**config.mk**
```make
export PLATFORM = asap7
export DESIGN_NAME = reg_writeback
export DESIGN_NICKNAME = d
export VERILOG_FILES = /design/src/rtl/wb_pkg.sv /design/src/rtl/wb_fifo.sv /design/src/rtl/reg_writeback.sv
export SDC_FILE = /design/constraint.sdc
export NUM_CORES = 1
export LEC_CHECK = 0
export ABC_AREA = 1
export BUFFER_PORTS_ARGS = -buffer_cell BUFx3_ASAP7_75t_R
export CAP_MARGIN = 20
export CORE_MARGIN = 1.5
export CORE_UTILIZATION = 60
export CORNER = TC
export CTS_BUF_LIST = BUFx8_ASAP7_75t_R
export CTS_CLUSTER_DIAMETER = 5
export CTS_CLUSTER_SIZE = 8
export DETAILED_ROUTE_END_ITERATION = 12
export HOLD_SLACK_MARGIN = 3.0
export PLACE_DENSITY = 0.91
export SLEW_MARGIN = 0
export SYNTH_ARGS = -nofsm -noshare
export SYNTH_HDL_FRONTEND = slang
export SYNTH_SLANG_ARGS = --single-unit
```
**constraint.sdc**
```tcl
# times in ps, capacitances in fF
create_clock -name clk -period 570 [get_ports clk]
set_clock_uncertainty 5 [all_clocks]
set_input_delay 85.5 -clock clk [delete_from_list [all_inputs] [get_ports clk]]
set_output_delay 85.5 -clock clk [all_outputs]
set_load 0.5 [all_outputs]
```
**src/rtl/wb_pkg.sv**
```systemverilog
// wb_pkg: shared widths and the FIFO entry type for the register writeback path
package wb_pkg;
    localparam int XLEN = 32;
    localparam int REG_ADDR_W = 5;
    typedef struct packed {
        logic [REG_ADDR_W-1:0] rd;
        logic [XLEN-1:0]       data;
    } wb_entry_t;
endpackage

```
**src/rtl/wb_fifo.sv**
```systemverilog
// wb_fifo: DEPTH-entry FIFO with two ordered push ports (a lands before b) and one pop port
module wb_fifo
    import wb_pkg::*;
#(
    parameter int DEPTH = 4
) (
    input  logic                   clk,
    input  logic                   rst_n,
    input  logic                   push_a,
    input  wb_entry_t              entry_a,
    input  logic                   push_b,
    input  wb_entry_t              entry_b,
    input  logic                   pop,
    output wb_entry_t              head,
    output logic [$clog2(DEPTH):0] count
);
    localparam int AW = $clog2(DEPTH);
    wb_entry_t     mem [DEPTH];
    logic [AW-1:0] wr_ptr, rd_ptr, wr_b;
    assign wr_b = push_a ? wr_ptr + AW'(1) : wr_ptr;
    assign head = mem[rd_ptr];
    always_ff @(posedge clk) begin
        if (push_a) mem[wr_ptr] <= entry_a;
        if (push_b) mem[wr_b] <= entry_b;
    end
    always_ff @(posedge clk or negedge rst_n) begin
        if (!rst_n) begin
            wr_ptr <= '0;
            rd_ptr <= '0;
            count  <= '0;
        end else begin
            wr_ptr <= wr_ptr + AW'(push_a) + AW'(push_b);
            rd_ptr <= rd_ptr + AW'(pop);
            count  <= count + (AW+1)'(push_a) + (AW+1)'(push_b) - (AW+1)'(pop);
        end
    end
endmodule

```
**src/rtl/reg_writeback.sv**
```systemverilog
// reg_writeback: merges ALU and load results into one registered regfile write port.
// Optional busy scoreboard and decode stall under REG_WRITEBACK_SCOREBOARD_EN.
module reg_writeback
    import wb_pkg::*;
#(
    parameter int DEPTH = 4
) (
    input  logic                  clk,
    input  logic                  rst_n,
    input  logic                  alu_valid,
    output logic                  alu_ready,
    input  logic [REG_ADDR_W-1:0] alu_rd,
    input  logic [XLEN-1:0]       alu_data,
    input  logic                  lsu_valid,
    output logic                  lsu_ready,
    input  logic [REG_ADDR_W-1:0] lsu_rd,
    input  logic [XLEN-1:0]       lsu_data,
    output logic                  wen,
    output logic [REG_ADDR_W-1:0] rd_addr,
    output logic [XLEN-1:0]       rd_wdata,
    input  logic                  issue_valid,
    input  logic [REG_ADDR_W-1:0] issue_rd,
    input  logic [REG_ADDR_W-1:0] rs1_addr,
    input  logic [REG_ADDR_W-1:0] rs2_addr,
    output logic                  stall
);
    localparam int CW = $clog2(DEPTH) + 1;
    logic [CW-1:0] count;
    wb_entry_t     head, lsu_entry, alu_entry;
    logic          ready, lsu_push, alu_push, pop;
    // Two free slots guarantee both sources can land in the same cycle
    assign ready     = rst_n && count <= CW'(DEPTH - 2);
    assign alu_ready = ready;
    assign lsu_ready = ready;
    assign lsu_push  = lsu_valid && ready && lsu_rd != '0;
    assign alu_push  = alu_valid && ready && alu_rd != '0;
    assign lsu_entry = {lsu_rd, lsu_data};
    assign alu_entry = {alu_rd, alu_data};
    assign pop       = count != '0;
    wb_fifo #(.DEPTH(DEPTH)) u_fifo (
        .clk     (clk),
        .rst_n   (rst_n),
        .push_a  (lsu_push),
        .entry_a (lsu_entry),
        .push_b  (alu_push),
        .entry_b (alu_entry),
        .pop     (pop),
        .head    (head),
        .count   (count)
    );
    always_ff @(posedge clk or negedge rst_n) begin
        if (!rst_n) begin
            wen      <= 1'b0;
            rd_addr  <= '0;
            rd_wdata <= '0;
        end else begin
            wen <= pop;
            if (pop) begin
                rd_addr  <= head.rd;
                rd_wdata <= head.data;
            end
        end
    end
`ifdef REG_WRITEBACK_SCOREBOARD_EN
    logic [31:1] busy, set_mask, clr_mask;
    logic [31:0] busy_x;
    assign set_mask = (issue_valid && issue_rd != '0) ? 31'(1) << (issue_rd - 5'd1) : '0;
    assign clr_mask = (wen && rd_addr != '0) ? 31'(1) << (rd_addr - 5'd1) : '0;
    assign busy_x   = {busy, 1'b0};
    assign stall    = busy_x[rs1_addr] | busy_x[rs2_addr] | busy_x[issue_rd];
    // Set is applied after clear so a same-edge reissue keeps the register busy
    always_ff @(posedge clk or negedge rst_n) begin
        if (!rst_n) busy <= '0;
        else busy <= (busy & ~clr_mask) | set_mask;
    end
`else
    logic unused_issue;
    assign unused_issue = ^{issue_valid, issue_rd, rs1_addr, rs2_addr};
    assign stall = 1'b0;
`endif
endmodule

```
Word level (Yosys, flattened, before mapping)
Memories as Yosys holds them, arrays and structs flattened. A register that Yosys moved wholly into a read port is not among the register bits.
Cells that the tools add are included.
{"block": "classes", "addsub": 7, "reduce_logical": 9, "order_cmp": 1, "n_mux": 5}
{"op": "$reduce_bool A5 Y1", "count": 2}
{"op": "$add A2 B1 Y2", "count": 3}
{"op": "$add A3 B1 Y3", "count": 2}
{"op": "$logic_and A1 B1 Y1", "count": 5}
{"op": "$mux W1", "count": 4}
{"op": "$le A3 B2 Y1 const B", "count": 1}
{"op": "$reduce_bool A3 Y1", "count": 1}
{"op": "$sub A3 B1 Y3", "count": 1}
{"op": "$add A2 B1 Y2 const B", "count": 1}
{"op": "$mux W2", "count": 1}
{"op": "$logic_not A1 Y1", "count": 1}
{"block": "totals", "out_inout_bits": 41, "inputBits": 94, "ram_bits": 148, "memories": 1, "regBits": 8, "wordCells": 27}
{"name": "u_fifo.mem", "depth": 4, "word_bits": 37, "read_ports": 1, "rd_ports_with_merged_regs": 1, "wr": 2, "line_no": "wb_fifo.sv:18", "rtl": "wb_entry_t mem [DEPTH];"}

Depth between registers and ports, before layout
Gate-level depths: netlist of the first run.
{"block": "depth", "word_depth": 7, "ltp_mapped": 11, "ltp_nobuf": 9}

By module
From an unflattened synthesis of the first run, not the netlist that was laid out.
{"block": "hier_totals", "cells_unflattened": 1557, "hier_area_um2": 190.604}
{"mod": "wb_fifo", "n_inst": 1, "area_per_inst_um2": 157.595, "seq_area_each_um2": 45.810, "cells_each": 1332}
{"mod": "reg_writeback", "n_inst": 1, "area_per_inst_um2": 33.009, "seq_area_each_um2": 14.405, "cells_each": 225}

Worst setup path before layout of the first run
OpenSTA, ideal clock, no wires.
{"block": "synth_path", "path_kind": "input port to flip-flop", "start": "input port lsu_rd[1]", "end": "memory u_fifo.mem[1][0] (netlist name)", "cell_stages": 10, "setup_slack_ps": 184.5, "setup_ps": 21.0, "arrival_ps": 359.5, "required_time_ps": 544.0, "path_buffers": 3, "cell_sequence": "BUFx2 NOR2x2 NAND3x2 NAND2x2 FAx1 AND2x2 BUFx2 BUFx2 OAI21x1 OAI21x1"}
{"element": "start: declaration", "line_no": "reg_writeback.sv:16", "rtl": "input logic [REG_ADDR_W-1:0] lsu_rd,"}
{"element": "end: declaration", "line_no": "wb_fifo.sv:18"}

==> metrics.md, run 1 <==
| Metric | Value |
|---|---|
| CP arrival | 503 ps |
| Total grt overflow | 0 |
| Critical path depth | 9 |
| HP Class | input port to flop |
| Final setup viols | 0 |
| Die width | 21.1 um |
| Flop pwr share | 0.321 |
| Post-route non-filler standard cell count | 1802 |
| Share of layout cells above drive strength 1 | 0.173 |
| Tmin final | 453 ps |
| Clock-pin slew on the worst setup and hold paths | 24 ps |
| Synth top area cells | DFFHQNx1, OAI21x1, NAND3x1 |
| CTS Buffer Depth | 2 |
| RSZ-0062 raised after global routing | false |
| Max-slew violation count | 0 |
| Syn Area/Cell | 0.124 sq um |
| Hold WS | 34.2 ps |
| DR vias | 13800 |
| Setup tns final | 0 ps |
| Fin crit share | 0.795 |
| Setup Crit Path Kind | flop to flop |
| Routed Antenna Nets | 0 |
| Switching share of power | 0.441 |
| Yosys warnings | 1 |
| Critical R2R Launch | u_fifo.count[1] |
| Root buf cell | BUFx8 |
| Crit end category | flop |
| CP max stage cell | AND2x2 |
| Pwr per Cell Area | 13200 mW/mm^2 |
| Post-CTS Setup Inserts | 0 |
| Net Switching | 1220 uW |
| FMAX | 2210 MHz |
| Crit-path max FO | 18 |
| Worst path cell trace | NOR2x2, NOR2x2, AND2x2, NAND2x2, FAx1, AND2x2, BUFx3, OAI21x1, OAI21x1 |
| Global-route wire length before repair | 6490 um |
| Placed cells | 1770 |
| Post-synth top area cell | DFFHQNx1 |
| Die ar. | 444 sq um |
| # clock sinks | 193 |
| Largest net degree at the start of global routing | 112 |
| # fillers | 1490 |
| Ports | 135 |
| Hold Buf Count CTS | 0 |
| Synth-to-Final Area Change | 6.51% |
| Fin. Hold Viols | 0 |
| Via density | 7.68 |
| I/O Buffers | 117 |
| Max_slew headroom | 0.223 |
| Router iterations before antenna repair | 6 |
| Die height | 21.1 um |
| DPL Wire Length | 2610 um |
| Critical path's largest stage delay | 89 ps |
| Number of nets in the final layout | 1752 |
| Crit path launch | u_fifo.count[1] |
| Area share of the largest cell type after synthesis | 0.220 |
| Flops & latches, synth | 193 |
| Dominant synthesized flop cell | DFFHQNx1 |
| Vias in the first global route | 12800 |
| # Max-Cap Violations | 0 |
| Worst-Margin Slew | 249 ps |
| Hold Path Depth | 3 |
| Reg2Reg Depth | 9 |
| H-Tree Depth | 4 |
| R2R setup slack | 117 ps |
| RePlAce Congestion | 0.565 |
| # rows | 66 |
| Internal | 1540 uW |
| Crit path buf inv count | 1 |
| Post-route cell area | 209 sq um |
| Ys async rst share | 0.233 |
| Outcome | complete, no violations |
| CTS tree | done |
| Post-synthesis cell type count | 30 |
| Diode count | 0 |
| VDD IR max | 8210 uV |
| CORE AREA | 321 sq um |
| Initial Utilization | 0.609 |
| # DRC | 0 |
| Clock power share | 0.108 |
| Gate Count Post-Synth | 1582 |
| Synthesized area | 196 sq um |
| Placed cell area | 202 sq um |
| R2r endpoint | u_fifo.mem[3][34] |
| TritonCTS Buffers | 17 |
| Req. time, crit path | 619 ps |
| Comb pwr share | 0.571 |
| Startpoint class of the critical path | flop |
| Worst setup path endpoint | u_fifo.mem[3][34] |
| Clock latency on the worst-skew pair | 68 ps |
| Leak pwr | 0.157 uW |
| Crit-path leading delay family | simple AND/OR/NAND/NOR gates |
| PostCTS Resize Cnt | 0 |
| Final wirelength | 4120 um |
| Sequential area share after synthesis | 0.308 |
| Number of DRC markers in iteration 0 | 263 |
| Gr usage total | 0.113 |
| Avg WL per Cell | 2.29 um |
[state kept, by name, indices dropped and copies added, names as in the netlist]
| signal | count |
|---|---|
| rd_wdata | 32 |
| u_fifo.wr_ptr | 2 |
| wen | 1 |
| rd_addr | 5 |
| u_fifo.count | 3 |
| u_fifo.mem | 148 |
| u_fifo.rd_ptr | 2 |
[synth_stat cells, types with 11 or more instances]
master       count
NOR2x1          77
INVx1          195
BUFx2           76
BUFx4f          11
DFFHQNx1       148
AO21x1         184
NAND3x1        151
OAI21x1        224
AND2x2          42
NAND2x1        227
AOI21x1         84
BUFx3           32
OA21x2          38
DFFASRHQNx1     45
[tightest hold or removal path: cells and delay by family]
family	cells	cell delay (ps)
AOI/OAI and AO/OA	2	22
buffers and inverters	1	17
[power groups by stage]
stage          logic, uW  registers (uW)  clock network [uW]
5_1_grt             1650             896                 311
3_5_place_dp        1570             902                   0
4_1_cts             1570             886                 299
2_1_floorplan       1420             888                   0
3_3_place_gp        1550             899                   0
6_report            1580             885                 300
[per-stage QoR]
stage,setup slack [ps],power [uW],utilization
after floorplan,184,2310,-
after global placement,112,2440,0.629
after CTS,123,2760,0.649
after global routing,101,2850,0.649
after detailed placement,106,2470,0.629
final,117,2760,0.649
[layer usage]
metal | global-route usage | share of wire | wire [um] | up-vias
M1 | - | - | - | 5202
M2 | 0.257 | 0.33 | 1380 | 7542
M3 | 0.239 | 0.51 | 2090 | 989
M4 | 0.0283 | 0.13 | 531 | 108
M5 | 0.0245 | 0.030 | 122 | 0
M6 | 0 | 0 | 0 | 0
M7 | 0 | 0 | 0 | -
[cell families after synthesis]
kind of cell	synth area share
buffers and inverters	0.113
other	0.000447
adder cells (fa/ha/maj)	0.00104
XOR/XNOR	0.00491
flip-flops	0.308
AND/OR/NAND/NOR	0.288
AO/OA/AOI/OAI	0.286
[placed cells by master (no fill, tap or decap), types with 38 or more instances in the layout]
master	n
AND2x2	42
AO21x1	184
AOI21x1	84
BUFx3	144
DFFASRHQNx1	45
DFFHQNx1	148
INVx1	191
NAND2x1	227
NAND3x1	151
NOR2x1	77
OA21x2	38
OAI21x1	224
TIEHIx1	45
[cell type report]
type,instances,area (sq um),area share
multi-input combinational,1047,113,0.544
sequential,193,60.2,0.289
timing repair buffer,152,13.8,0.0663
inverter,200,8.92,0.0428
clock buffer,18,3.15,0.0151
clock inverter,14,3.12,0.0150
tie,46,2.01,0.00965
tap,132,3.85,0.0185
[worst min-delay path by stage]
stage	start	endpoint	slack [ps]
floorplan	u_fifo.mem[3][0]	u_fifo.mem[3][0]	56
global placement	u_fifo.mem[3][4]	u_fifo.mem[3][4]	57
detailed placement	u_fifo.mem[3][24]	u_fifo.mem[3][24]	58
CTS	lsu_data[1]	u_fifo.mem[3][1]	33
global route	alu_data[0]	u_fifo.mem[3][0]	31
finish	alu_data[15]	u_fifo.mem[3][15]	34
Note: power is estimated with default switching activity, not from simulation.
==> inputs of run 2 (changes only) <==
--- a/config.mk
+++ b/config.mk
@@ -5,7 +5,7 @@
 export SDC_FILE = /design/constraint.sdc
 export NUM_CORES = 1
 export LEC_CHECK = 0
-export ABC_AREA = 1
+export ABC_AREA = 0
 export BUFFER_PORTS_ARGS = -buffer_cell BUFx3_ASAP7_75t_R
 export CAP_MARGIN = 20
 export CORE_MARGIN = 1.5
@@ -16,7 +16,7 @@
 export CTS_CLUSTER_SIZE = 8
 export DETAILED_ROUTE_END_ITERATION = 12
 export HOLD_SLACK_MARGIN = 3.0
-export PLACE_DENSITY = 0.91
+export PLACE_DENSITY = 0.92
 export SLEW_MARGIN = 0
 export SYNTH_ARGS = -nofsm -noshare
 export SYNTH_HDL_FRONTEND = slang
==> constraint.sdc (replaced) <==
# times in ps, capacitances in fF
create_clock -name clk -period 440 [get_ports clk]
set_clock_uncertainty 5 [all_clocks]
set_input_delay 66 -clock clk [delete_from_list [all_inputs] [get_ports clk]]
set_output_delay 66 -clock clk [all_outputs]
set_load 0.5 [all_outputs]
==> run 2 against run 1 <==
  * Worst setup slack lost 100 ps
  * Die area shrank 19%
  * Final cell count down 22%
  * Largest cell class unchanged
  * Highest routed layer unchanged
==> metrics.md, run 2 <==
| Metric | Value |
|---|---|
| Outcome | complete, no violations (unchanged) |
| Switching share of power | 0.365 (was 0.441) |
| # Max-Cap Violations | 0 (unchanged) |
| Most common cell in the netlist | DFFHQNx1 (was NAND2x1) |
| Die width | 19.0 um (was 21.1 um) |
| Area share of the largest cell type after synthesis | 0.282 (was 0.220) |
| R2R setup slack | 17 ps (was 117 ps) |
| Vias in the first global route | 9969 (was 12800) |
| Syn Area/Cell | 0.131 sq um (was 0.124 sq um) |
| Crit-path leading delay family | buffers and inverters (was simple AND/OR/NAND/NOR gates) |
| Worst path cell trace | OA211x2, AND3x2, INVx3, BUFx8, NOR2x1, BUFx3, OA21x2 (was NOR2x2, NOR2x2, AND2x2, NAND2x2, FAx1, AND2x2, BUFx3, OAI21x1, OAI21x1) |
| Hold Path Depth | 3 (unchanged) |
| Hold WS | 15.9 ps (was 34.2 ps) |
| Gate Count Post-Synth | 1169 (was 1582) |
| Share of layout cells above drive strength 1 | 0.309 (was 0.173) |
| DPL Wire Length | 2050 um (was 2610 um) |
| Grt M3 use | 0.217 (was 0.239) |
| VDD IR max | 7730 uV (was 8210 uV) |
| Tmin final | 423 ps (was 453 ps) |
| CTS tree | done (unchanged) |
| # fillers | 1240 (was 1490) |
| Synth top area cells | DFFHQNx1, DFFASRHQNx1, AOI21x1 (was DFFHQNx1, OAI21x1, NAND3x1) |
| I/O Buffers | 117 (unchanged) |
| Largest net degree at the start of global routing | 112 (unchanged) |
| Pwr per Cell Area | 18200 mW/mm^2 (was 13200 mW/mm^2) |
| Worst-Margin Slew | 239 ps (was 249 ps) |
| Root buf cell | BUFx8 (unchanged) |
| Synth cell count leaders | DFFHQNx1, INVx1, AO21x1 (was NAND2x1, OAI21x1, INVx1) |
| Global-route wire length before repair | 5060 um (was 6490 um) |
| Die height | 19.0 um (was 21.1 um) |
| Post-CTS Setup Inserts | 0 (unchanged) |
| Synthesized area | 153 sq um (was 196 sq um) |
| Reg2Reg Depth | 7 (was 9) |
| Leak pwr | 0.131 uW (was 0.157 uW) |
| H-Tree Depth | 4 (unchanged) |
| Sequential area share after synthesis | 0.394 (was 0.308) |
| # rows | 58 (was 66) |
| CP max stage cell | DFFASRHQNx1 (was AND2x2) |
| Setup Crit Path Kind | flop to flop (unchanged) |
| Critical R2R Launch | u_fifo.count[1] (unchanged) |
| Setup slack after layout | 17.3 ps (was 117 ps) |
| CP arrival | 469 ps (was 503 ps) |
| Clock latency on the worst-skew pair | 64 ps (was 68 ps) |
| Largest Register | u_fifo.mem (unchanged) |
| Final wirelength | 3210 um (was 4120 um) |
| RePlAce Congestion | 0.536 (was 0.565) |
| Post-synth top area cell | DFFHQNx1 (unchanged) |
| M2 usage | 0.252 (was 0.257) |
| HP Start | lsu_data[4] (was alu_data[15]) |
| Routed Antenna Nets | 0 (unchanged) |
| FMAX | 2370 MHz (was 2210 MHz) |
| Number of nets in the final layout | 1372 (was 1752) |
| Dominant synthesized flop cell | DFFHQNx1 (unchanged) |
| Commonest non-fill, non-tap cell in the layout | DFFHQNx1 (was NAND2x1) |
| WHS Endpoint | u_fifo.mem[3][4] (was u_fifo.mem[3][15]) |
| HP Class | input port to flop (unchanged) |
| Via density | 7.84 (was 7.68) |
| Crit end category | flop (unchanged) |
| Fin crit share | 0.961 (was 0.795) |
| Internal | 1940 uW (was 1540 uW) |
| Crit path buf inv count | 3 (was 1) |
| Flops & latches, synth | 193 (unchanged) |
| Post-route cell area | 168 sq um (was 209 sq um) |
| Post-Place Worst Slack | 19.5 ps (was 106 ps) |
| Total grt overflow | 0 (unchanged) |
| Diode count | 0 (unchanged) |
| Initial Utilization | 0.613 (was 0.609) |
| CTS Buffer Depth | 2 (unchanged) |
| TritonCTS Buffers | 17 (unchanged) |
| Clock power share | 0.116 (was 0.108) |
| Crit-path max FO | 111 (was 18) |
| Critical path's largest stage delay | 79 ps (was 89 ps) |
| Net Switching | 1110 uW (was 1220 uW) |
| RSZ-0062 raised after global routing | false (unchanged) |
| Post-synthesis cell type count | 33 (was 30) |
| # DRC | 0 (unchanged) |
| Die ar. | 359 sq um (was 444 sq um) |
| Comb pwr share | 0.492 (was 0.571) |
| Avg WL per Cell | 2.29 um (about the same) |
| GRT busiest layer | M2 (unchanged) |
| # clock sinks | 193 (unchanged) |
| Placed cell area | 163 sq um (was 202 sq um) |
| Ys async rst share | 0.233 (unchanged) |
| Fin. Hold Viols | 0 (unchanged) |
| DR vias | 11000 (was 13800) |
| Max_slew headroom | 0.255 (was 0.223) |
| Gr usage total | 0.106 (was 0.113) |
| Flop pwr share | 0.391 (was 0.321) |
| Startpoint class of the critical path | flop (unchanged) |
| Synth-to-Final Area Change | 9.90% (was 6.51%) |
| Number of DRC markers in iteration 0 | 220 (was 263) |
| Router iterations before antenna repair | 4 (was 6) |
| Most frequent cells in the layout | DFFHQNx1, BUFx3, INVx1 (was NAND2x1, OAI21x1, INVx1) |
| CORE AREA | 249 sq um (was 321 sq um) |
| Max-slew violation count | 0 (unchanged) |
| Setup tns final | 0 ps (unchanged) |
| Ports | 135 (unchanged) |
| Final core utilization | 0.673 (was 0.649) |
| Req. time, crit path | 486 ps (was 619 ps) |
| Global routing usage on M4 | 0.0231 (was 0.0283) |
| Max reg flops | 148 (unchanged) |
| Biggest regs | u_fifo.mem x148, rd_wdata x32, rd_addr x5 (unchanged) |
| Yosys warnings | 1 (unchanged) |
| Final setup viols | 0 (unchanged) |
| Clock-pin slew on the worst setup and hold paths | 23 ps (was 24 ps) |
| R2r endpoint | u_fifo.mem[0][6] (was u_fifo.mem[3][34]) |
## run 2: cell count changes in the layout (fill, tap and decap cells not counted), sizes merged, moves of 69 or more
cell,delta
AO21,-73
AOI22,+72
INV,-69
NAND2,-184
NAND3,-150
OA211,+77
OAI21,-191
OR3,+73
## run 2: layout make-up
type / count / area [sq um] / area share
Multi-Input combinational cell: 741 / 78.1 / 0.465
Sequential cell: 193 / 60.2 / 0.359
Timing Repair Buffer: 151 / 13.9 / 0.0830
Inverter: 127 / 5.60 / 0.0333
Clock buffer: 20 / 3.50 / 0.0208
Tap cell: 116 / 3.38 / 0.0201
Tie cell: 46 / 2.01 / 0.0120
Clock inverter: 12 / 1.20 / 0.00712
## run 2: worst max path at each step
| stage | start | endpoint | slack, ps | cells past startpoint |
|---|---|---|---|---|
| 3_5_place_dp | rst_n | u_fifo.mem[0][3] | 19 | 8 |
| 5_1_grt | u_fifo.count[1] | u_fifo.mem[0][2] | 12 | 7 |
| 4_1_cts | u_fifo.count[1] | u_fifo.mem[0][6] | 16 | 7 |
| 2_1_floorplan | u_fifo.count[1] | u_fifo.mem[1][32] | 6 | 11 |
| 6_report | u_fifo.count[1] | u_fifo.mem[0][6] | 17 | 7 |
| 3_3_place_gp | rst_n | u_fifo.mem[0][4] | 22 | 8 |
## run 2: kinds of logic (layout without fill, tap and decap cells)
family	after synthesis	in the layout	share of synthesized area
compound gates	486	486	0.359
xor+xnor	5	5	0.00525
fa+ha+maj	1	1	0.00134
buf+inv	233	310	0.0943
flops	193	193	0.394
other cells	2	46	0.000572
simple gates	249	249	0.145
## run 2: power by group through the flow
stage               combinational [uW]  sequential [uW]  clock, uW
finish                            1500             1200        355
global route                      1580             1210        368
CTS                               1500             1200        354
detailed placement                1490             1220          0
global placement                  1470             1210          0
floorplan                         1310             1190          0
## run 2: through the flow
step,power [uW],instances
after floorplan,2500,1213
after CTS,3050,1406
after detailed placement,2710,1374
after global routing,3150,1406
final,3050,1406
after global placement,2680,1374
## run 2: timing repair
item,in CTS,in global routing
gates resized for setup,0,1
hold buffers,0,0
setup endpoints to repair,0,6
## run 2: worst register-to-register path, stage by stage (launching register included)
cell and delay [ps]:
DFFASRHQNx1 79, OA211x2 59, AND3x2 53, INVx3 15, BUFx8 62, NOR2x1 40
BUFx3 52, OA21x2 47
## run 2: metal layers
layer	share of wire	wire [um]
M7	0	0
M6	0	0
M5	0.030	95
M4	0.14	434
M3	0.49	1590
M2	0.34	1100
==> inputs of run 3 (changes only) <==
--- a/config.mk
+++ b/config.mk
@@ -6,7 +6,6 @@
 export NUM_CORES = 1
 export LEC_CHECK = 0
 export ABC_AREA = 0
-export BUFFER_PORTS_ARGS = -buffer_cell BUFx3_ASAP7_75t_R
 export CAP_MARGIN = 20
 export CORE_MARGIN = 1.5
 export CORE_UTILIZATION = 60
@@ -15,8 +14,9 @@
 export CTS_CLUSTER_DIAMETER = 5
 export CTS_CLUSTER_SIZE = 8
 export DETAILED_ROUTE_END_ITERATION = 12
+export DONT_BUFFER_PORTS = 1
 export HOLD_SLACK_MARGIN = 3.0
-export PLACE_DENSITY = 0.92
+export PLACE_DENSITY = 0.87
 export SLEW_MARGIN = 0
 export SYNTH_ARGS = -nofsm -noshare
 export SYNTH_HDL_FRONTEND = slang
==> run 3 against run 2 <==
  * Clock-buffer cell count shrank 3
  * Largest cell class unchanged
  * Die area is the same
  * Critical path type unchanged
  * Sequential share of layout area grew 0.23 points
  * Sequential cell count is the same
==> metrics.md, run 3 (same netlist as run 2, synthesis figures left out) <==
| Metric | Value |
|---|---|
| Ports | 135 (unchanged) |
| HP Class | input port to flop (unchanged) |
| DPL Wire Length | 1960 um (was 2050 um) |
| # DRC | 0 (unchanged) |
| # rows | 58 (unchanged) |
| Hold Path Depth | 3 (unchanged) |
| Final wirelength | 3390 um (was 3210 um) |
| FMAX | 2360 MHz (was 2370 MHz) |
| Switching share of power | 0.374 (was 0.365) |
| Req. time, crit path | 490 ps (was 486 ps) |
| Crit end category | flop (unchanged) |
| Global-route wire length before repair | 5270 um (was 5060 um) |
| Setup Crit Path Kind | flop to flop (unchanged) |
| Die height | 19.0 um (unchanged) |
| Routed length on M3 | 1650 um (was 1590 um) |
| Router iterations before antenna repair | 4 (unchanged) |
| Net Switching | 1140 uW (was 1110 uW) |
| Critical R2R Launch | u_fifo.count[0] (was u_fifo.count[1]) |
| HP Start | lsu_data[3] (was lsu_data[4]) |
| Clock-pin slew on the worst setup and hold paths | 26 ps (was 23 ps) |
| Number of nets in the final layout | 1356 (was 1372) |
| RePlAce Congestion | 0.544 (was 0.536) |
| VDD IR max | 7360 uV (was 7730 uV) |
| H-Tree Depth | 4 (unchanged) |
| # clock sinks | 193 (unchanged) |
| Biggest regs | u_fifo.mem x148, rd_wdata x32, rd_addr x5 (unchanged) |
| Placed cells | 1250 (was 1374) |
| Total grt overflow | 0 (unchanged) |
| Final setup viols | 0 (unchanged) |
| Diode count | 0 (unchanged) |
| Internal | 1920 uW (was 1940 uW) |
| Tmin final | 424 ps (was 423 ps) |
| Synth-to-Final Area Change | 9.20% (was 9.90%) |
| CTS tree | done (unchanged) |
| Outcome | complete, no violations (unchanged) |
| Max_slew headroom | 0.304 (was 0.255) |
| I/O Buffers | 0 (was 117) |
| Reg2Reg Depth | 9 (was 7) |
| DR vias | 11200 (was 11000) |
| Root buf cell | BUFx8 (unchanged) |
| Comb pwr share | 0.485 (was 0.492) |
| Die ar. | 359 sq um (unchanged) |
| Via density | 8.03 (was 7.84) |
| Startpoint class of the critical path | flop (unchanged) |
| TritonCTS Buffers | 17 (unchanged) |
| Post-route non-filler standard cell count | 1390 (was 1406) |
| Post-route cell area | 167 sq um (was 168 sq um) |
| Fin crit share | 0.964 (was 0.961) |
| Largest Register | u_fifo.mem (unchanged) |
| # Max-Cap Violations | 0 (unchanged) |
| Die width | 19.0 um (unchanged) |
| Pwr per Cell Area | 18300 mW/mm^2 (was 18200 mW/mm^2) |
| Avg WL per Cell | 2.44 um (was 2.29 um) |
| Fin. Hold Viols | 0 (unchanged) |
| Share of layout cells above drive strength 1 | 0.301 (was 0.309) |
| Largest net degree at the start of global routing | 113 (was 112) |
| Max-slew violation count | 0 (unchanged) |
| Setup tns final | 0 ps (unchanged) |
| Flop pwr share | 0.389 (was 0.391) |
| Worst path cell trace | OA211x2, AND3x4, INVx3, FAx1, NAND2x1, BUFx24, AOI21x1, AOI22x1, BUFx2 (was OA211x2, AND3x2, INVx3, BUFx8, NOR2x1, BUFx3, OA21x2) |
| Highest Signal Layer | M5 (unchanged) |
| Leak pwr | 0.127 uW (was 0.131 uW) |
| # fillers | 1242 (was 1240) |
| CTS Buffer Depth | 2 (unchanged) |
| Crit-path max FO | 48 (was 111) |
| RSZ-0062 raised after global routing | false (unchanged) |
| Most frequent cells in the layout | DFFHQNx1, INVx1, AO21x1 (was DFFHQNx1, BUFx3, INVx1) |
| Vias in the first global route | 9890 (was 9969) |
| Commonest non-fill, non-tap cell in the layout | DFFHQNx1 (unchanged) |
| Max reg flops | 148 (unchanged) |
| Gr usage total | 0.112 (was 0.106) |
| Clock latency on the worst-skew pair | 70 ps (was 64 ps) |
| CORE AREA | 249 sq um (unchanged) |
| Crit path launch | u_fifo.count[0] (was u_fifo.count[1]) |
| CP arrival | 474 ps (was 469 ps) |
| Placed cell area | 153 sq um (was 163 sq um) |
| Critical path's largest stage delay | 77 ps (was 79 ps) |
| Number of DRC markers in iteration 0 | 227 (was 220) |
| CP max stage cell | DFFASRHQNx1 (unchanged) |
| WL M2 | 1100 um (about the same) |
| M4 wire len | 527 um (was 434 um) |
| Initial Utilization | 0.613 (unchanged) |
| Routed Antenna Nets | 0 (unchanged) |
| Worst-Margin Slew | 223 ps (was 239 ps) |
| Clock power share | 0.126 (was 0.116) |
## run 3: cell types whose count changed in the layout (fill, tap and decap cells not counted), sizes merged
cell and change:
BUF -20, INV -2, CKINVDC +5, OA211 +1
## run 3: per-stage QoR
step           hold WS, ps  worst slack [ps]  power (uW)  utilization
2_1_floorplan         39.8              5.71        2500            -
4_1_cts               3.10              32.0        3040        0.665
5_1_grt               9.29              2.47        3160        0.669
3_5_place_dp          41.4              44.4        2610        0.612
6_report              12.6              16.0        3060        0.669
3_3_place_gp          41.3              51.4        2590        0.612
## run 3: final timing paths
| path | end | slack (ps) |
|---|---|---|
| max | u_fifo.mem[3][19] | 16 |
| min reg2reg | u_fifo.mem[3][4] | 47 |
| min | u_fifo.mem[1][3] | 13 |
| min in group asynchronous | rd_wdata[26] | 35 |
| max reg2reg | u_fifo.mem[3][19] | 16 |
| max in group asynchronous | rd_wdata[9] | 346 |
## run 3: repair_timing
action                                  in CTS  in global routing
endpoints found under the hold margin      115                  1
setup buffers                                0                  7
resized for setup                            0                  1
endpoints found under the setup margin       0                 12
hold buffers                                99                  1
## run 3: critical path: cells and delay by family (launching register included)
kind            cells  cell delay [ps]
compound gates      3              104
simple gates        2               78
flops               1               77
buf+inv             3               75
fa+ha+maj           1               28
## run 3: power groups by stage
stage / Clock (uW) / Sequential (uW) / Combinational [uW]
after floorplan: 0 / 1190 / 1310
after global placement: 0 / 1210 / 1380
after detailed placement: 0 / 1210 / 1400
after CTS: 386 / 1190 / 1470
after global routing: 401 / 1210 / 1560
final: 387 / 1190 / 1480
## run 3: layout make-up
| class | instances | area [sq um] | share of cell area |
|---|---|---|---|
| tie | 46 | 2.01 | 0.0121 |
| tap | 116 | 3.38 | 0.0203 |
| clock inverter | 15 | 3.11 | 0.0186 |
| timing repair buffer | 134 | 11.3 | 0.0675 |
| sequential | 193 | 60.2 | 0.361 |
| multi-input combinational | 742 | 78.3 | 0.469 |
| clock buffer | 17 | 2.97 | 0.0178 |
| inverter | 127 | 5.60 | 0.0336 |
## run 3: routing by layer
metal | track usage | vias up
M7 | 0 | -
M1 | - | 4152
M4 | 0.0343 | 97
M6 | 0 | 0
M3 | 0.227 | 894
M5 | 0.0255 | 0
M2 | 0.259 | 6020
